### src/rtl/iq_reader_pkg.sv
// rtl/iq_reader_pkg.sv - shared widths and helpers for the instruction-queue reader
package iq_reader_pkg;

  localparam int IQ_IWIDTH = 32;
  localparam int IQ_DEPTH  = 4;
  localparam int IQ_SEQW   = 6;

  // Number of slots decode takes this cycle: 0, 1 or 2.
  function automatic logic [1:0] pop_amount(input logic ready, input logic v0, input logic v1);
    return ready ? ({1'b0, v0} + {1'b0, v1}) : 2'd0;
  endfunction

endpackage

### src/rtl/iq_skid_buf.sv
// rtl/iq_skid_buf.sv - circular buffer with one write port and a two-entry read window
module iq_skid_buf
  import iq_reader_pkg::*;
#(
  parameter int IWIDTH = IQ_IWIDTH,
  parameter int SEQW   = IQ_SEQW,
  parameter int DEPTH  = IQ_DEPTH,
  localparam int PW    = $clog2(DEPTH),
  localparam int CW    = $clog2(DEPTH + 1)
) (
  input  logic              clk_i,
  input  logic              rst_i,
  input  logic              flush_i,
  input  logic              wr_en_i,
  input  logic [IWIDTH-1:0] wr_instr_i,
  input  logic [SEQW-1:0]   wr_seq_i,
  input  logic [1:0]        pop_i,
  output logic              valid0_o,
  output logic              valid1_o,
  output logic [IWIDTH-1:0] instr0_o,
  output logic [IWIDTH-1:0] instr1_o,
  output logic [SEQW-1:0]   seq0_o,
  output logic [SEQW-1:0]   seq1_o,
  output logic [CW-1:0]     count_o
);

  logic [IWIDTH-1:0] instr_mem_q [DEPTH];
  logic [SEQW-1:0]   seq_mem_q   [DEPTH];
  logic [PW-1:0]     rd_ptr_q, rd_ptr_d, wr_ptr_q, wr_ptr_d, rd_ptr1;
  logic [CW-1:0]     count_q, count_d;

  always_comb begin
    rd_ptr_d = rd_ptr_q;
    wr_ptr_d = wr_ptr_q;
    count_d  = count_q;
    if (flush_i) begin
      rd_ptr_d = '0;
      wr_ptr_d = '0;
      count_d  = '0;
    end else begin
      rd_ptr_d = rd_ptr_q + PW'(pop_i);
      wr_ptr_d = wr_ptr_q + PW'(wr_en_i);
      count_d  = count_q + CW'(wr_en_i) - CW'(pop_i);
    end
  end

  always_ff @(posedge clk_i) begin
    if (rst_i) begin
      rd_ptr_q <= '0;
      wr_ptr_q <= '0;
      count_q  <= '0;
    end else begin
      rd_ptr_q <= rd_ptr_d;
      wr_ptr_q <= wr_ptr_d;
      count_q  <= count_d;
    end
  end

  // Storage needs no reset: occupancy alone decides what is visible.
  always_ff @(posedge clk_i) begin
    if (wr_en_i) begin
      instr_mem_q[wr_ptr_q] <= wr_instr_i;
      seq_mem_q[wr_ptr_q]   <= wr_seq_i;
    end
  end

  assign rd_ptr1  = rd_ptr_q + PW'(1);
  assign valid0_o = (count_q != '0);
  assign valid1_o = (count_q >= CW'(2));
  assign instr0_o = valid0_o ? instr_mem_q[rd_ptr_q] : '0;
  assign instr1_o = valid1_o ? instr_mem_q[rd_ptr1]  : '0;
  assign seq0_o   = valid0_o ? seq_mem_q[rd_ptr_q]   : '0;
  assign seq1_o   = valid1_o ? seq_mem_q[rd_ptr1]    : '0;
  assign count_o  = count_q;

endmodule

### src/rtl/iq_reader.sv
// rtl/iq_reader.sv - pops the instruction queue and presents two tagged slots to decode
module iq_reader
  import iq_reader_pkg::*;
#(
  parameter int IWIDTH = IQ_IWIDTH,
  parameter int DEPTH  = IQ_DEPTH,
  parameter int SEQW   = IQ_SEQW,
  localparam int CW    = $clog2(DEPTH + 1)
) (
  input  logic              r_clk,
  input  logic              r_rst,
  input  logic              r_i_iq_empty,
  output logic              r_o_iq_re,
  input  logic [IWIDTH-1:0] r_i_iq_instr,
  input  logic              r_i_flush,
  input  logic              r_i_ready,
  output logic              r_o_valid0,
  output logic              r_o_valid1,
  output logic [IWIDTH-1:0] r_o_instr0,
  output logic [IWIDTH-1:0] r_o_instr1,
  output logic [SEQW-1:0]   r_o_seq0,
  output logic [SEQW-1:0]   r_o_seq1,
  output logic [CW-1:0]     r_o_count
);

  logic            inflight_q, inflight_d;
  logic [SEQW-1:0] seq_q, seq_d;
  logic [CW:0]     used;
  logic            credit_ok;
  logic            capture;
  logic [1:0]      pop;

  // Credit counts the word still in flight so a full buffer never overflows;
  // a pop in this cycle deliberately does not count.
  assign used      = {1'b0, r_o_count} + (CW + 1)'(inflight_q);
  assign credit_ok = (used < (CW + 1)'(DEPTH));
  assign r_o_iq_re = !r_i_iq_empty && !r_i_flush && !r_rst && credit_ok;
  assign capture   = inflight_q && !r_i_flush;
  assign pop       = pop_amount(r_i_ready, r_o_valid0, r_o_valid1);

  always_comb begin
    inflight_d = r_o_iq_re;
    seq_d      = seq_q;
    if (capture) begin
      seq_d = seq_q + SEQW'(1);
    end
  end

  // The tag counter survives flush so tags stay unique across it.
  always_ff @(posedge r_clk) begin
    if (r_rst) begin
      inflight_q <= 1'b0;
      seq_q      <= '0;
    end else begin
      inflight_q <= inflight_d;
      seq_q      <= seq_d;
    end
  end

  iq_skid_buf #(
    .IWIDTH (IWIDTH),
    .SEQW   (SEQW),
    .DEPTH  (DEPTH)
  ) u_buf (
    .clk_i      (r_clk),
    .rst_i      (r_rst),
    .flush_i    (r_i_flush),
    .wr_en_i    (capture),
    .wr_instr_i (r_i_iq_instr),
    .wr_seq_i   (seq_q),
    .pop_i      (pop),
    .valid0_o   (r_o_valid0),
    .valid1_o   (r_o_valid1),
    .instr0_o   (r_o_instr0),
    .instr1_o   (r_o_instr1),
    .seq0_o     (r_o_seq0),
    .seq1_o     (r_o_seq1),
    .count_o    (r_o_count)
  );

endmodule

### config.mk
export PLATFORM = ihp-sg13g2
export DESIGN_NAME = iq_reader
export DESIGN_NICKNAME = d
export VERILOG_FILES = /design/src/rtl/iq_reader_pkg.sv /design/src/rtl/iq_skid_buf.sv /design/src/rtl/iq_reader.sv
export SDC_FILE = /design/constraint.sdc
export NUM_CORES = 1
export LEC_CHECK = 0
export ABC_AREA = 1
export ABC_CLOCK_PERIOD_IN_PS = 2300
export BUFFER_PORTS_ARGS = -buffer_cell sg13g2_buf_2
export CORE_AREA = 18 18 207 210
export CTS_BUF_LIST = sg13g2_buf_16
export DETAILED_ROUTE_END_ITERATION = 8
export DIE_AREA = 0 0 225 228
export GPL_TIMING_DRIVEN = 0
export PLACE_DENSITY = 0.67
export SKIP_CTS_REPAIR_TIMING = 1
export SYNTH_ARGS = -nofsm -noshare
export SYNTH_HDL_FRONTEND = slang
export SYNTH_HIERARCHICAL = 1
export SYNTH_SLANG_ARGS = --single-unit
### constraint.sdc
create_clock -name r_clk -period 2.3 [get_ports r_clk]
set_clock_uncertainty 0.2 [all_clocks]
set_input_delay 0.115 -clock r_clk [delete_from_list [all_inputs] [get_ports r_clk]]
set_output_delay 0.115 -clock r_clk [all_outputs]
set_load 0.05 [all_outputs]
# Word level (Yosys, flattened, before mapping)
# Memory sizes are Yosys's and may differ from the RTL's. A register that Yosys moved wholly into a read port is not among the register bits.
# Cells that the tools add are included.
dict set report word_totals {
  mem_bits_rw 152
  romBits 0
  latch_bits 0
  regBits 14
  word_cells 35
  out_inout_bits 82
  mem_count 2
}
dict set report op_classes {
  n_reduce_logical 9
  n_mux 9
  div_mod_pow 0
  multipliers 0
  n_bitwise 0
  n_shift 0
  n_eq_ne 0
  add_sub_neg 8
  magnitude_cmp 2
}
# name words word_bits read_ports rd_ports_with_merged_regs write_ports line_no
set memory_table {}
lappend memory_table {u_buf.instr_mem_q 4 32 2 1 1 iq_skid_buf.sv:27} ;# logic [IWIDTH-1:0] instr_mem_q [DEPTH];
lappend memory_table {u_buf.seq_mem_q 4 6 2 1 1 iq_skid_buf.sv:28} ;# logic [SEQW-1:0] seq_mem_q [DEPTH];
# op count
set ops {}
lappend ops {{$mux 32} 2}
lappend ops {{$mux 6} 2}
lappend ops {{$add 6x1->6 const B} 1}
lappend ops {{$mux 2} 3}
lappend ops {{$add 3x1->4} 1}
lappend ops {{$logic_and 1x1->1} 4}
lappend ops {{$lt 4x3->1 const B} 1}
lappend ops {{$add 3x1->3} 1}
lappend ops {{$ge 3x2->1 const B} 1}
lappend ops {{$logic_not 1->1} 3}
lappend ops {{$reduce_bool 3->1} 1}
lappend ops {{$sub 3x2->3} 1}
lappend ops {{$add 1x1->2} 1}
lappend ops {{$add 2x1->2} 1}
lappend ops {{$add 2x1->2 const B} 1}
lappend ops {{$add 2x2->2} 1}
lappend ops {{$mux 1} 2}
lappend ops {{$reduce_or 2->1} 1}

# Logic depth before layout (Yosys ltp)
# Gate-level depths: netlist (run 1).
dict set report depth {
  ltp_word 5
  depth_mapped 14
  ltp_nobuf 11
}

# Modules after synthesis
# The synthesis (run 1) kept the hierarchy.
# module cells_each area_per_inst_um2 n_inst seq_area_each_um2
set by_module_without_submodules {}
lappend by_module_without_submodules {iq_skid_buf 1054 15874.2 1 7789.2}
lappend by_module_without_submodules {iq_reader 42 640.5 1 342.9}

# Least setup slack after synthesis (run 1)
# No wires, ideal clock.
dict set report synth_path {
  path_type {register to register}
  from {register u_buf.count_q[1] (netlist: u_buf/count_o[1])}
  to {register u_buf.count_q[2] (netlist: u_buf/count_o[2])}
  path_stages_with_launch 14
  path_slack_ns 0.199
  setup_time_ns 0.121
  period_less_slack_ns 2.101
  t_arrival_ns 1.780
  n_path_buf 3
  cell_sequence {dfrbpq_1 nor2_1 buf_2 buf_4 buf_2 nand2_1 nand2_1 nor2b_1 inv_1 nor2_1 nor2b_1 o21ai_1 nand2_1 nor2b_1}
}
dict set report synth_between {
  elab_chain_len 4
  elab_cells_between_ends 6
  cone_classes {add/sub: 3; order compare: 1; mux: 1; reduce/logical: 1}
}
# item line_no
set synth_rtl {}
lappend synth_rtl {{start: declaration} iq_skid_buf.sv:30} ;# logic [CW-1:0] count_q, count_d;
lappend synth_rtl {{start signal: assignment} iq_skid_buf.sv:55} ;# count_q <= count_d;
lappend synth_rtl {{$reduce_bool 3->1} iq_skid_buf.sv:68} ;# assign valid0_o = (count_q != '0);
lappend synth_rtl {{named net r_o_valid0} iq_reader.sv:17} ;# output logic r_o_valid0,
lappend synth_rtl {{$add 1x1->2} iq_reader_pkg.sv:10} ;# return ready ? ({1'b0, v0} + {1'b0, v1}) : 2'd0;
lappend synth_rtl {{$mux 2} iq_reader_pkg.sv:10}
lappend synth_rtl {{named net pop[0]} iq_reader.sv:31} ;# logic [1:0] pop;
lappend synth_rtl {{$sub 3x2->3} iq_skid_buf.sv:43} ;# count_d = count_q + CW'(wr_en_i) - CW'(pop_i);
# The timed path passes the listed nets, and every way through them passes these cells.
# A chain may end at the register's enable or synchronous reset.

==> results of run 1 <==
==> cells in the mapped netlist (4+ instances only) <==
cell type and number:
a21oi_1 157, a221oi_1 47, buf_1 24, buf_2 27
buf_4 25, buf_8 9, dfrbpq_1 166, inv_1 49
nand2_1 232, nand2_2 4, nand2b_1 78, nand3_1 33
nor2_1 57, nor2b_1 9, nor3_1 7, o21ai_1 149
xnor2_1 4
==> worst max path at each step <==
stage	start	end	slack [ns]	cells past startpoint
floorplan	u_buf/count_o[1]	u_buf/count_o[2]	0.20	13
global placement	u_buf/count_o[1]	u_buf/count_o[2]	0.16	13
detailed placement	u_buf/count_o[1]	u_buf/count_o[2]	-0.34	15
CTS	u_buf/count_o[1]	u_buf/count_o[2]	-0.35	15
global route	u_buf/count_o[2]	u_buf/count_o[2]	0.009	15
finish	u_buf/rd_ptr_q[0]	r_o_instr0[24]	0.13	8
==> stage by stage <==
| stage | setup slack (ns) | power [uW] | std cells | util [%] | setup TNS (ns) |
|---|---|---|---|---|---|
| after floorplan | 0.1994 | 4959 | 1260 | - | 0 |
| after global placement | 0.1589 | 5274 | 1378 | 52.66 | 0 |
| after detailed placement | -0.3359 | 5341 | 1462 | 54.37 | -0.7313 |
| after CTS | -0.3503 | 9573 | 1517 | 60.70 | -1.666 |
| after global routing | 0.008822 | 9884 | 1554 | 62.52 | 0 |
| final | 0.1324 | 9650 | 1554 | 62.52 | 0 |
==> layout make-up <==
| class | count | share of cell area [%] |
|---|---|---|
| buffer | 88 | 5.096 |
| clock buffer | 49 | 9.972 |
| clock inverter | 6 | 0.1465 |
| inverter | 54 | 1.457 |
| multi-input combinational | 786 | 31.08 |
| sequential | 166 | 36.49 |
| tie | 166 | 5.405 |
| timing repair buffer | 239 | 10.35 |
==> power by group through the flow <==
stage / logic [uW] / registers, uW / clock network [uW]
finish: 1180 / 4220 / 4250
global route: 1270 / 4230 / 4380
CTS: 1110 / 4220 / 4250
detailed placement: 1100 / 4240 / 0
global placement: 1040 / 4240 / 0
floorplan: 728 / 4230 / 0
==> kinds of logic after synthesis <==
group	count (synthesis)	synth area share, %
AND/OR/NAND/NOR	427	20.39
buffers and inverters	142	8.811
other	2	0.08789
XOR/XNOR	6	0.5274
AO/OA/AOI/OAI	353	20.94
flip-flops	166	49.24
==> critical path, stage by stage, from the launching register on <==
cell and delay (ns):
dfrbpq_1 0.18, buf_8 0.09, buf_2 0.11, buf_1 0.25, buf_2 0.17, buf_1 0.22
a21oi_1 0.08, a221oi_1 0.23, buf_4 0.23
==> flip-flops by register name (all words and copies together) (netlist names) <==
name	cells
inflight_q	1
seq_q	6
u_buf/count_o	3
u_buf/instr_mem_q	128
u_buf/rd_ptr_q	2
u_buf/seq_mem_q	24
u_buf/wr_ptr_q	2
==> metal layers <==
metal,up-vias,track usage (%)
Metal1,4581,-
Metal2,4315,29.60
Metal3,458,18.67
Metal4,19,0.8850
Metal5,-,0.01344
==> flow_metrics.py, run 1 <==
metrics = {
    "synth": {
        "synth_area_leader_cell": "dfrbpq_1",
        "yosysWarningCount": 4,
        "synthTopCellsByArea": "dfrbpq_1 (49%), nand2_1 (10%), a21oi_1 (8.6%)",
        "synth-seq-cells": 166,
        "syn_area_um2": 16510,
        "synthCells": 1096,
        "syn_avg_cell_area_um2": 15.07,
        "yosysSeqAreaShare_pct": 49.24,
        "ys_types": 27,
        "ys.flop_type": "dfrbpq_1",
        "synth.top_cell.area_share_pct": 49.24,
    },
    "route": {
        "via_per_inst": 6.032,
        "wirelength_mm": 46.88,
        "antenna_left": 0,
        "num_vias": 9373,
        "first_iter_violations": 660,
        "wl_metal2_mm": 22.90,
        "wire_per_inst_um": 30.16,
        "metal4_length_mm": 3.461,
        "drc": 0,
        "dr_wl_metal3_mm": 20.35,
        "first_pass_iters": 5,
        "maxUsedRoutingLayer": "Metal5",
    },
    "worst_setup_path": {
        "reg2reg_slack_ns": 0.17,
        "r2r-start": "u_buf/count_o[2]",
        "reg2reg_depth": 15,
        "path_class": "register to primary output",
        "worst_r2r_endpoint": "u_buf/count_o[2]",
        "crit_arrival_ns": 1.85,
        "worstPathRequired_ns": 1.99,
        "crit_fanout": 8,
        "cp-end-kind": "primary output",
        "start_kind": "register",
    },
    "clock_tree": {
        "root_buffer": "buf_16",
        "cts_tree": "built",
        "cts_buffer_depth": 3,
        "cts_buffers": 49,
        "htreeDepth": 5,
        "clkTransAtPathRegs_ns": 0.02,
        "cts.sinks": 166,
        "clk_latency_ns": 0.29,
    },
    "sta": {
        "max_freq_mhz": 461.3,
        "hold_viol": 0,
        "slew_headroom_pct": 85.80,
        "rsz0062_at_grt": "no",
        "post-route-period-util_pct": 94.24,
        "worstMarginPinSlew_ns": 0.3560,
        "finalSetupViolCount": 0,
        "finalHoldWorstSlack_ns": 0.08870,
        "finalCriticalPeriod_ns": 2.168,
        "slew_violations": 0,
        "drv_fanout": 1,
    },
    "floorplan": {
        "start_util_pct": 46.32,
        "die-area_um2": 51300,
        "design.core.area_um2": 35650,
        "fp.dieH_um": 228,
        "tap_cells": 0,
        "io_pins": 119,
        "die_w_um": 225,
        "rows": 50,
    },
    "global_route": {
        "grt_max_degree": 17,
        "grt_pass1_wl_mm": 68.48,
        "grt_overflow": 0,
        "grt_pass1_vias": 9173,
        "grtUsageTotal_pct": 11.94,
        "antenna_found_initial": 0,
    },
    "power_and_ir_drop": {
        "power.leakage_uw": 0.9918,
        "switching_share_pct": 20.74,
        "switching_power_uw": 2001,
        "seqPwrFrac_pct": 43.7,
        "p_comb_share_pct": 12.2,
        "clkPwrFrac_pct": 44.0,
        "power.density_nw_per_um2": 432.9,
        "irDropWorstVdd_v": 0.01142,
        "internal_power_uw": 7648,
    },
    "finish": {
        "drive_above_1_share_pct": 16.60,
        "multi_input_area_um2": 6927,
        "seqCellArea_um2": 8134,
        "final_common_cell": "nand2_1",
        "fill_cells": 1859,
        "area_growth_pct": 34.97,
        "layout_common_cells": "nand2_1 (231), tiehi (166), dfrbpq_1 (165), a21oi_1 (157), buf_2 (150)",
        "antenna_cells": 0,
        "final_area_um2": 22290,
        "final_net_count": 1587,
    },
    "worst_hold_path": {
        "hold_start": "u_buf/instr_mem_q[1][14]",
        "min_path_cells": 2,
        "hold_path_class": "register to register",
        "holdPathEnd": "u_buf/instr_mem_q[1][14]",
    },
    "placed_design": {
        "port_buffers": 118,
        "place_congestion": 0.5097,
        "dpl.hpwl_mm": 35.21,
        "place_area_um2": 19390,
    },
    "run": {
        "cap_violations": 0,
    },
    "status": {
        "violations": "max-fanout violations",
        "status": "complete, but fails checks",
    },
}
Note: power is estimated with default switching activity, not from simulation.
==> inputs of run 2 (changes only) <==
--- a/config.mk
+++ b/config.mk
@@ -14,6 +14,7 @@
 export DIE_AREA = 0 0 225 228
 export GPL_TIMING_DRIVEN = 0
 export PLACE_DENSITY = 0.67
+export RECOVER_POWER = 25
 export SKIP_CTS_REPAIR_TIMING = 1
 export SYNTH_ARGS = -nofsm -noshare
 export SYNTH_HDL_FRONTEND = slang
==> run 2 against run 1 <==
Net effect:
- the run still ends with max-fanout violations unresolved
- core utilization is 0.40 points lower
- worst hold slack about the same
- maximum frequency increased by 0.62%
- routed wire length fell by 0.16%
- critical path type is now primary input to register
- highest routed layer unchanged
==> flow_metrics.py, run 2 (same netlist as run 1, synthesis figures left out) <==
metrics = {
    "status": {
        "status": "complete, but fails checks",
        "violations": "max-fanout violations",
    },
    "sta": {
        "slew_violations": 0,
        "finalHoldWorstSlack_ns": 0.08916,
        "drv_fanout": 1,
        "worstMarginPinSlew_ns": 0.3023,
        "rsz0062_at_grt": "no",
        "slew_headroom_pct": 87.94,
        "max_freq_mhz": 464.2,
        "finalCriticalPeriod_ns": 2.154,
        "finalSetupViolCount": 0,
        "post-route-period-util_pct": 93.66,
        "hold_viol": 0,
    },
    "global_route": {
        "grt_pass1_vias": 9173,
        "grt_overflow": 0,
        "metal3_usage_pct": 18.67,
        "grtUsageTotal_pct": 11.94,
        "grt_pass1_wl_mm": 68.48,
        "grt_busiest_layer": "Metal2",
        "grtUsagemetal4_pct": 0.8850,
        "antenna_found_initial": 0,
        "grt_util_metal2_pct": 29.60,
        "grt_max_degree": 17,
    },
    "worst_setup_path": {
        "crit_arrival_ns": 2.11,
        "path_class": "primary input to register",
        "cp-end-kind": "register",
        "crit_path_frequent_cell": "buf_1",
        "path_cells": "dlygate4sd3_1 > buf_1 > inv_4 > nand2_1 > inv_1 > nand2_1 > nor2_1 > buf_1 > buf_8 > buf_1 > buf_1 > buf_1 > a21oi_1",
        "crit_path_top_delay_cell": "dlygate4sd3_1",
        "worstPathRequired_ns": 2.25,
        "crit_fanout": 8,
        "critical-path-max-stage-delay_ns": 0.36,
        "start_kind": "primary input",
    },
    "clock_tree": {
        "htreeDepth": 5,
        "cts.sinks": 166,
        "clk_latency_ns": 0.29,
        "root_buffer": "buf_16",
        "cts_buffers": 49,
        "clkTransAtPathRegs_ns": 0.02,
        "cts_buffer_depth": 3,
        "cts_tree": "built",
    },
    "placed_design": {
        "place_congestion": 0.5097,
        "dpl.hpwl_mm": 35.21,
        "port_buffers": 118,
        "place_area_um2": 19390,
    },
    "finish": {
        "utilization_pct": 62.12,
        "largest_reg_flops": 128,
        "area_growth_pct": 34.11,
        "final_net_count": 1587,
        "drive_above_1_share_pct": 14.67,
        "largest_register": "u_buf/instr_mem_q",
        "final_common_cell": "nand2_1",
        "top_regs": "u_buf/instr_mem_q: 128 flops, u_buf/seq_mem_q: 24 flops, seq_q: 6 flops",
        "antenna_cells": 0,
        "fill_cells": 1881,
        "final_area_um2": 22150,
        "layout_common_cells": "nand2_1 (234), tiehi (166), dfrbpq_1 (165), a21oi_1 (157), o21ai_1 (149)",
    },
    "power_and_ir_drop": {
        "power.leakage_uw": 0.9937,
        "p_total_uw": 9641,
        "irDropWorstVdd_v": 0.01143,
        "power.density_nw_per_um2": 435.3,
    },
    "floorplan": {
        "fp.dieH_um": 228,
        "tap_cells": 0,
        "io_pins": 119,
        "start_util_pct": 46.32,
        "design.core.area_um2": 35650,
        "rows": 50,
        "die-area_um2": 51300,
        "die_w_um": 225,
    },
    "route": {
        "wirelength_mm": 46.80,
        "via_per_inst": 6.015,
        "drc": 0,
        "antenna_left": 0,
        "wire_per_inst_um": 30.12,
        "first_iter_violations": 642,
        "first_pass_iters": 5,
        "num_vias": 9348,
    },
    "run": {
        "cap_violations": 0,
    },
    "worst_hold_path": {
        "hold_path_class": "register to register",
    },
}
run 2: critical path, delay by kind of cell:
kind,cells,cell delay (ns)
buf+inv,9,1.64
simple gates,3,0.21
compound gates,1,0.13
run 2: metrics by stage:
step                setup slack, ns  setup TNS, ns  std cells
floorplan                    0.1994              0       1260
global placement             0.1589              0       1378
detailed placement          -0.3359        -0.7313       1462
CTS                         -0.3503         -1.666       1517
global route                0.01063              0       1554
finish                       0.1458              0       1554
run 2: path summary, 6_finish.rpt:
path                            cells past startpoint                      from  slack, ns                        to
worst min-delay path                                2  u_buf/instr_mem_q[1][14]       0.09  u_buf/instr_mem_q[1][14]
worst max-delay path                               13                 r_i_flush       0.15  u_buf/instr_mem_q[3][26]
worst max register to register                     15          u_buf/count_o[2]       0.18          u_buf/count_o[2]
worst min register to register                      2  u_buf/instr_mem_q[1][14]       0.09  u_buf/instr_mem_q[1][14]
run 2: power breakdown:
part | internal (uW) | switching [uW]
Combinational | 412 | 762
Sequential | 4140 | 78.1
Clock | 3090 | 1160
Total | 7640 | 2000
run 2: area by class of cell:
type	count	area (um2)	share of cell area [%]
buffer	88	1027	4.637
clock inverter	6	32.66	0.1475
tie	166	1205	5.439
clock buffer	49	2223	10.04
multi-input combinational	786	6909	31.20
timing repair buffer	239	2295	10.36
sequential	166	8134	36.72
inverter	54	323.0	1.458
run 2: per-layer routing:
layer   up-vias  wire length [um]  share of wire (%)
Metal3      465             20370                 44
Metal4       19              3506                7.5
Metal1     4578                 -                  -
Metal5        -               132               0.28
Metal2     4286             22790                 49
==> inputs of run 3 (changes only) <==
--- a/config.mk
+++ b/config.mk
@@ -5,15 +5,14 @@
 export SDC_FILE = /design/constraint.sdc
 export NUM_CORES = 1
 export LEC_CHECK = 0
-export ABC_AREA = 1
 export ABC_CLOCK_PERIOD_IN_PS = 2300
 export BUFFER_PORTS_ARGS = -buffer_cell sg13g2_buf_2
-export CORE_AREA = 18 18 207 210
+export CORE_AREA = 18 18 204 207
 export CTS_BUF_LIST = sg13g2_buf_16
 export DETAILED_ROUTE_END_ITERATION = 8
-export DIE_AREA = 0 0 225 228
+export DIE_AREA = 0 0 222 225
 export GPL_TIMING_DRIVEN = 0
-export PLACE_DENSITY = 0.67
+export PLACE_DENSITY = 0.68
 export RECOVER_POWER = 25
 export SKIP_CTS_REPAIR_TIMING = 1
 export SYNTH_ARGS = -nofsm -noshare
==> run 3 against run 2 <==
Net effect:
- the flow still finishes with violations (max-fanout violations)
- flip-flop and latch count is the same
- synthesized cell count shrank 46%
- worst setup slack lost 0.0024 ns
- die area shrank 2.6%
- cell count shrank 35%
- worst hold slack gained 0.039 ns
- clock power is essentially flat
- synthesized area shrank 2.6%
==> flow_metrics.py, run 3 <==
metrics = {
    "status": {
        "status": "complete, but fails checks",
        "violations": "max-fanout violations",
    },
    "synth": {
        "yosysSeqAreaShare_pct": 50.58,
        "ys_types": 30,
        "synthXorXnorAreaFrac_pct": 1.083,
        "syn_area_um2": 16080,
        "synth.top_cell.area_share_pct": 50.58,
        "synth_common_cells": "dfrbpq_1 (166), mux2_1 (154), mux4_1 (76)",
        "synth_area_leader_cell": "dfrbpq_1",
        "synthCells": 591,
        "synth-seq-cells": 166,
        "ys.flop_type": "dfrbpq_1",
        "synthSimpleGateAreaFrac_pct": 6.783,
        "syn_avg_cell_area_um2": 27.20,
        "synth.most_common_cell": "dfrbpq_1",
        "synthMuxAreaShare_pct": 35.39,
        "synthTopCellsByArea": "dfrbpq_1 (51%), mux4_1 (18%), mux2_1 (17%)",
        "synth_compound_area_share_pct": 0.5078,
        "synth_comb_area_leader": "multiplexers",
        "yosysWarningCount": 4,
    },
    "placed_design": {
        "dpl.hpwl_mm": 25.07,
        "place_ws_ns": -0.2316,
        "port_buffers": 118,
        "place_congestion": 0.5038,
    },
    "clock_tree": {
        "clk_latency_ns": 0.28,
        "htreeDepth": 5,
        "clkTransAtPathRegs_ns": 0.02,
        "cts_tree": "built",
        "cts_buffer_depth": 3,
        "cts.sinks": 166,
        "cts_buffers": 49,
        "root_buffer": "buf_16",
    },
    "sta": {
        "slew_violations": 0,
        "hold_viol": 0,
        "rsz0062_at_grt": "no",
        "drv_fanout": 1,
        "slew_headroom_pct": 79.20,
        "finalCriticalPeriod_ns": 2.157,
        "finalSetupViolCount": 0,
        "timing.final.ws_setup_ns": 0.1434,
        "post-route-period-util_pct": 93.76,
        "max_freq_mhz": 463.7,
        "worstMarginPinSlew_ns": 0.5216,
    },
    "finish": {
        "final_common_cell": "tiehi",
        "largest_reg_flops": 128,
        "area_growth_pct": 33.31,
        "largest_register": "u_buf/instr_mem_q",
        "fill_cells": 1596,
        "antenna_cells": 0,
        "drive_above_1_share_pct": 21.05,
        "top_regs": "u_buf/instr_mem_q: 128 flops, u_buf/seq_mem_q: 24 flops, seq_q: 6 flops",
        "layout_common_cells": "tiehi (166), dfrbpq_1 (164), mux2_1 (154), buf_2 (126), mux4_1 (76)",
        "final_net_count": 1040,
    },
    "route": {
        "antenna_left": 0,
        "via_per_inst": 5.840,
        "wirelength_mm": 33.74,
        "first_iter_violations": 219,
        "num_vias": 5881,
        "drc": 0,
        "wire_per_inst_um": 33.51,
        "first_pass_iters": 4,
    },
    "global_route": {
        "grtUsageTotal_pct": 8.945,
        "grt_max_degree": 17,
        "antenna_found_initial": 0,
        "grt_pass1_vias": 6391,
        "grt_pass1_wl_mm": 50.28,
        "grt_overflow": 0,
    },
    "worst_setup_path": {
        "reg2reg_slack_ns": 0.18,
        "reg2reg_depth": 14,
        "startpoint": "r_i_flush",
        "worstPathRequired_ns": 2.26,
        "crit_fanout": 8,
        "cp-end-kind": "register",
        "start_kind": "primary input",
        "r2r-start": "u_buf/count_o[1]",
        "worstSetupEndpoint": "u_buf/seq_mem_q[0][3]",
        "worst_r2r_endpoint": "u_buf/count_o[2]",
        "crit_arrival_ns": 2.12,
        "path_class": "primary input to register",
    },
    "floorplan": {
        "rows": 49,
        "fp.dieH_um": 225,
        "start_util_pct": 46.73,
        "die-area_um2": 49950,
        "tap_cells": 0,
        "die_w_um": 222,
        "design.core.area_um2": 34410,
        "io_pins": 119,
    },
    "power_and_ir_drop": {
        "irDropWorstVdd_v": 0.004474,
        "power.density_nw_per_um2": 433.3,
        "p_total_uw": 9287,
        "power.leakage_uw": 0.9952,
    },
    "worst_hold_path": {
        "hold_path_class": "register to register",
        "hold_start": "u_buf/instr_mem_q[1][26]",
    },
    "run": {
        "cap_violations": 0,
    },
}
[run 3: final cells by class]
cell class	instances	area, um2	share of cell area, %
clock inverters	6	32.66	0.1524
clock buffers	49	2223	10.37
repair buffers	197	1983	9.253
multi-input cells	368	7031	32.80
plain buffers	50	796.5	3.716
tie cells	166	1205	5.621
inverters	5	27.22	0.1270
flip-flops and latches	166	8136	37.96
[run 3: cell families after synthesis]
kind of cell / Yosys count
and+or+nand+nor: 117
other: 2
buffers and inverters: 55
AOI/OAI and AO/OA: 9
DFF: 166
muxes: 230
xor gates and xnor gates: 12
[run 3: power breakdown]
| group | switching [uW] | internal [uW] |
|---|---|---|
| Sequential | 85.0 | 4130 |
| Clock | 1140 | 3090 |
| Combinational | 357 | 482 |
| Total | 1590 | 7700 |
[run 3: worst min path at each step]
stage / slack (ns) / cells after the start / to
finish: 0.13 / 1 / u_buf/instr_mem_q[1][26]
detailed placement: 0.12 / 2 / seq_q[5]
CTS: -0.19 / 2 / seq_q[5]
floorplan: -0.03 / 1 / seq_q[2]
global route: 0.14 / 1 / u_buf/instr_mem_q[2][12]
global placement: 0.11 / 2 / seq_q[2]
[run 3: per-layer routing]
layer	routed length [um]	global-route usage, %
Metal4	328	0.03439
Metal2	18580	22.03
Metal5	0	0
Metal3	14830	14.39
[run 3: metrics by stage]
stage,setup TNS [ns],hold slack (ns),cells,utilization (%),cell area [um2]
detailed placement,-0.4047,0.1182,916,54.21,18650
global route,0,0.1381,1007,62.30,21430
floorplan,0,-0.03228,755,-,17270
finish,0,0.1282,1007,62.30,21430
global placement,0,0.1056,873,53.30,18340
CTS,-1.721,-0.1922,971,60.76,20910
[run 3: worst max-delay path, cell delays in order]
cell and delay (ns):
dlygate4sd3_1 0.36, buf_1 0.10, nor2b_1 0.15, buf_8 0.13
inv_1 0.06, nor3_1 0.22, buf_8 0.14, buf_2 0.21
buf_16 0.13, buf_1 0.26, mux2_1 0.23
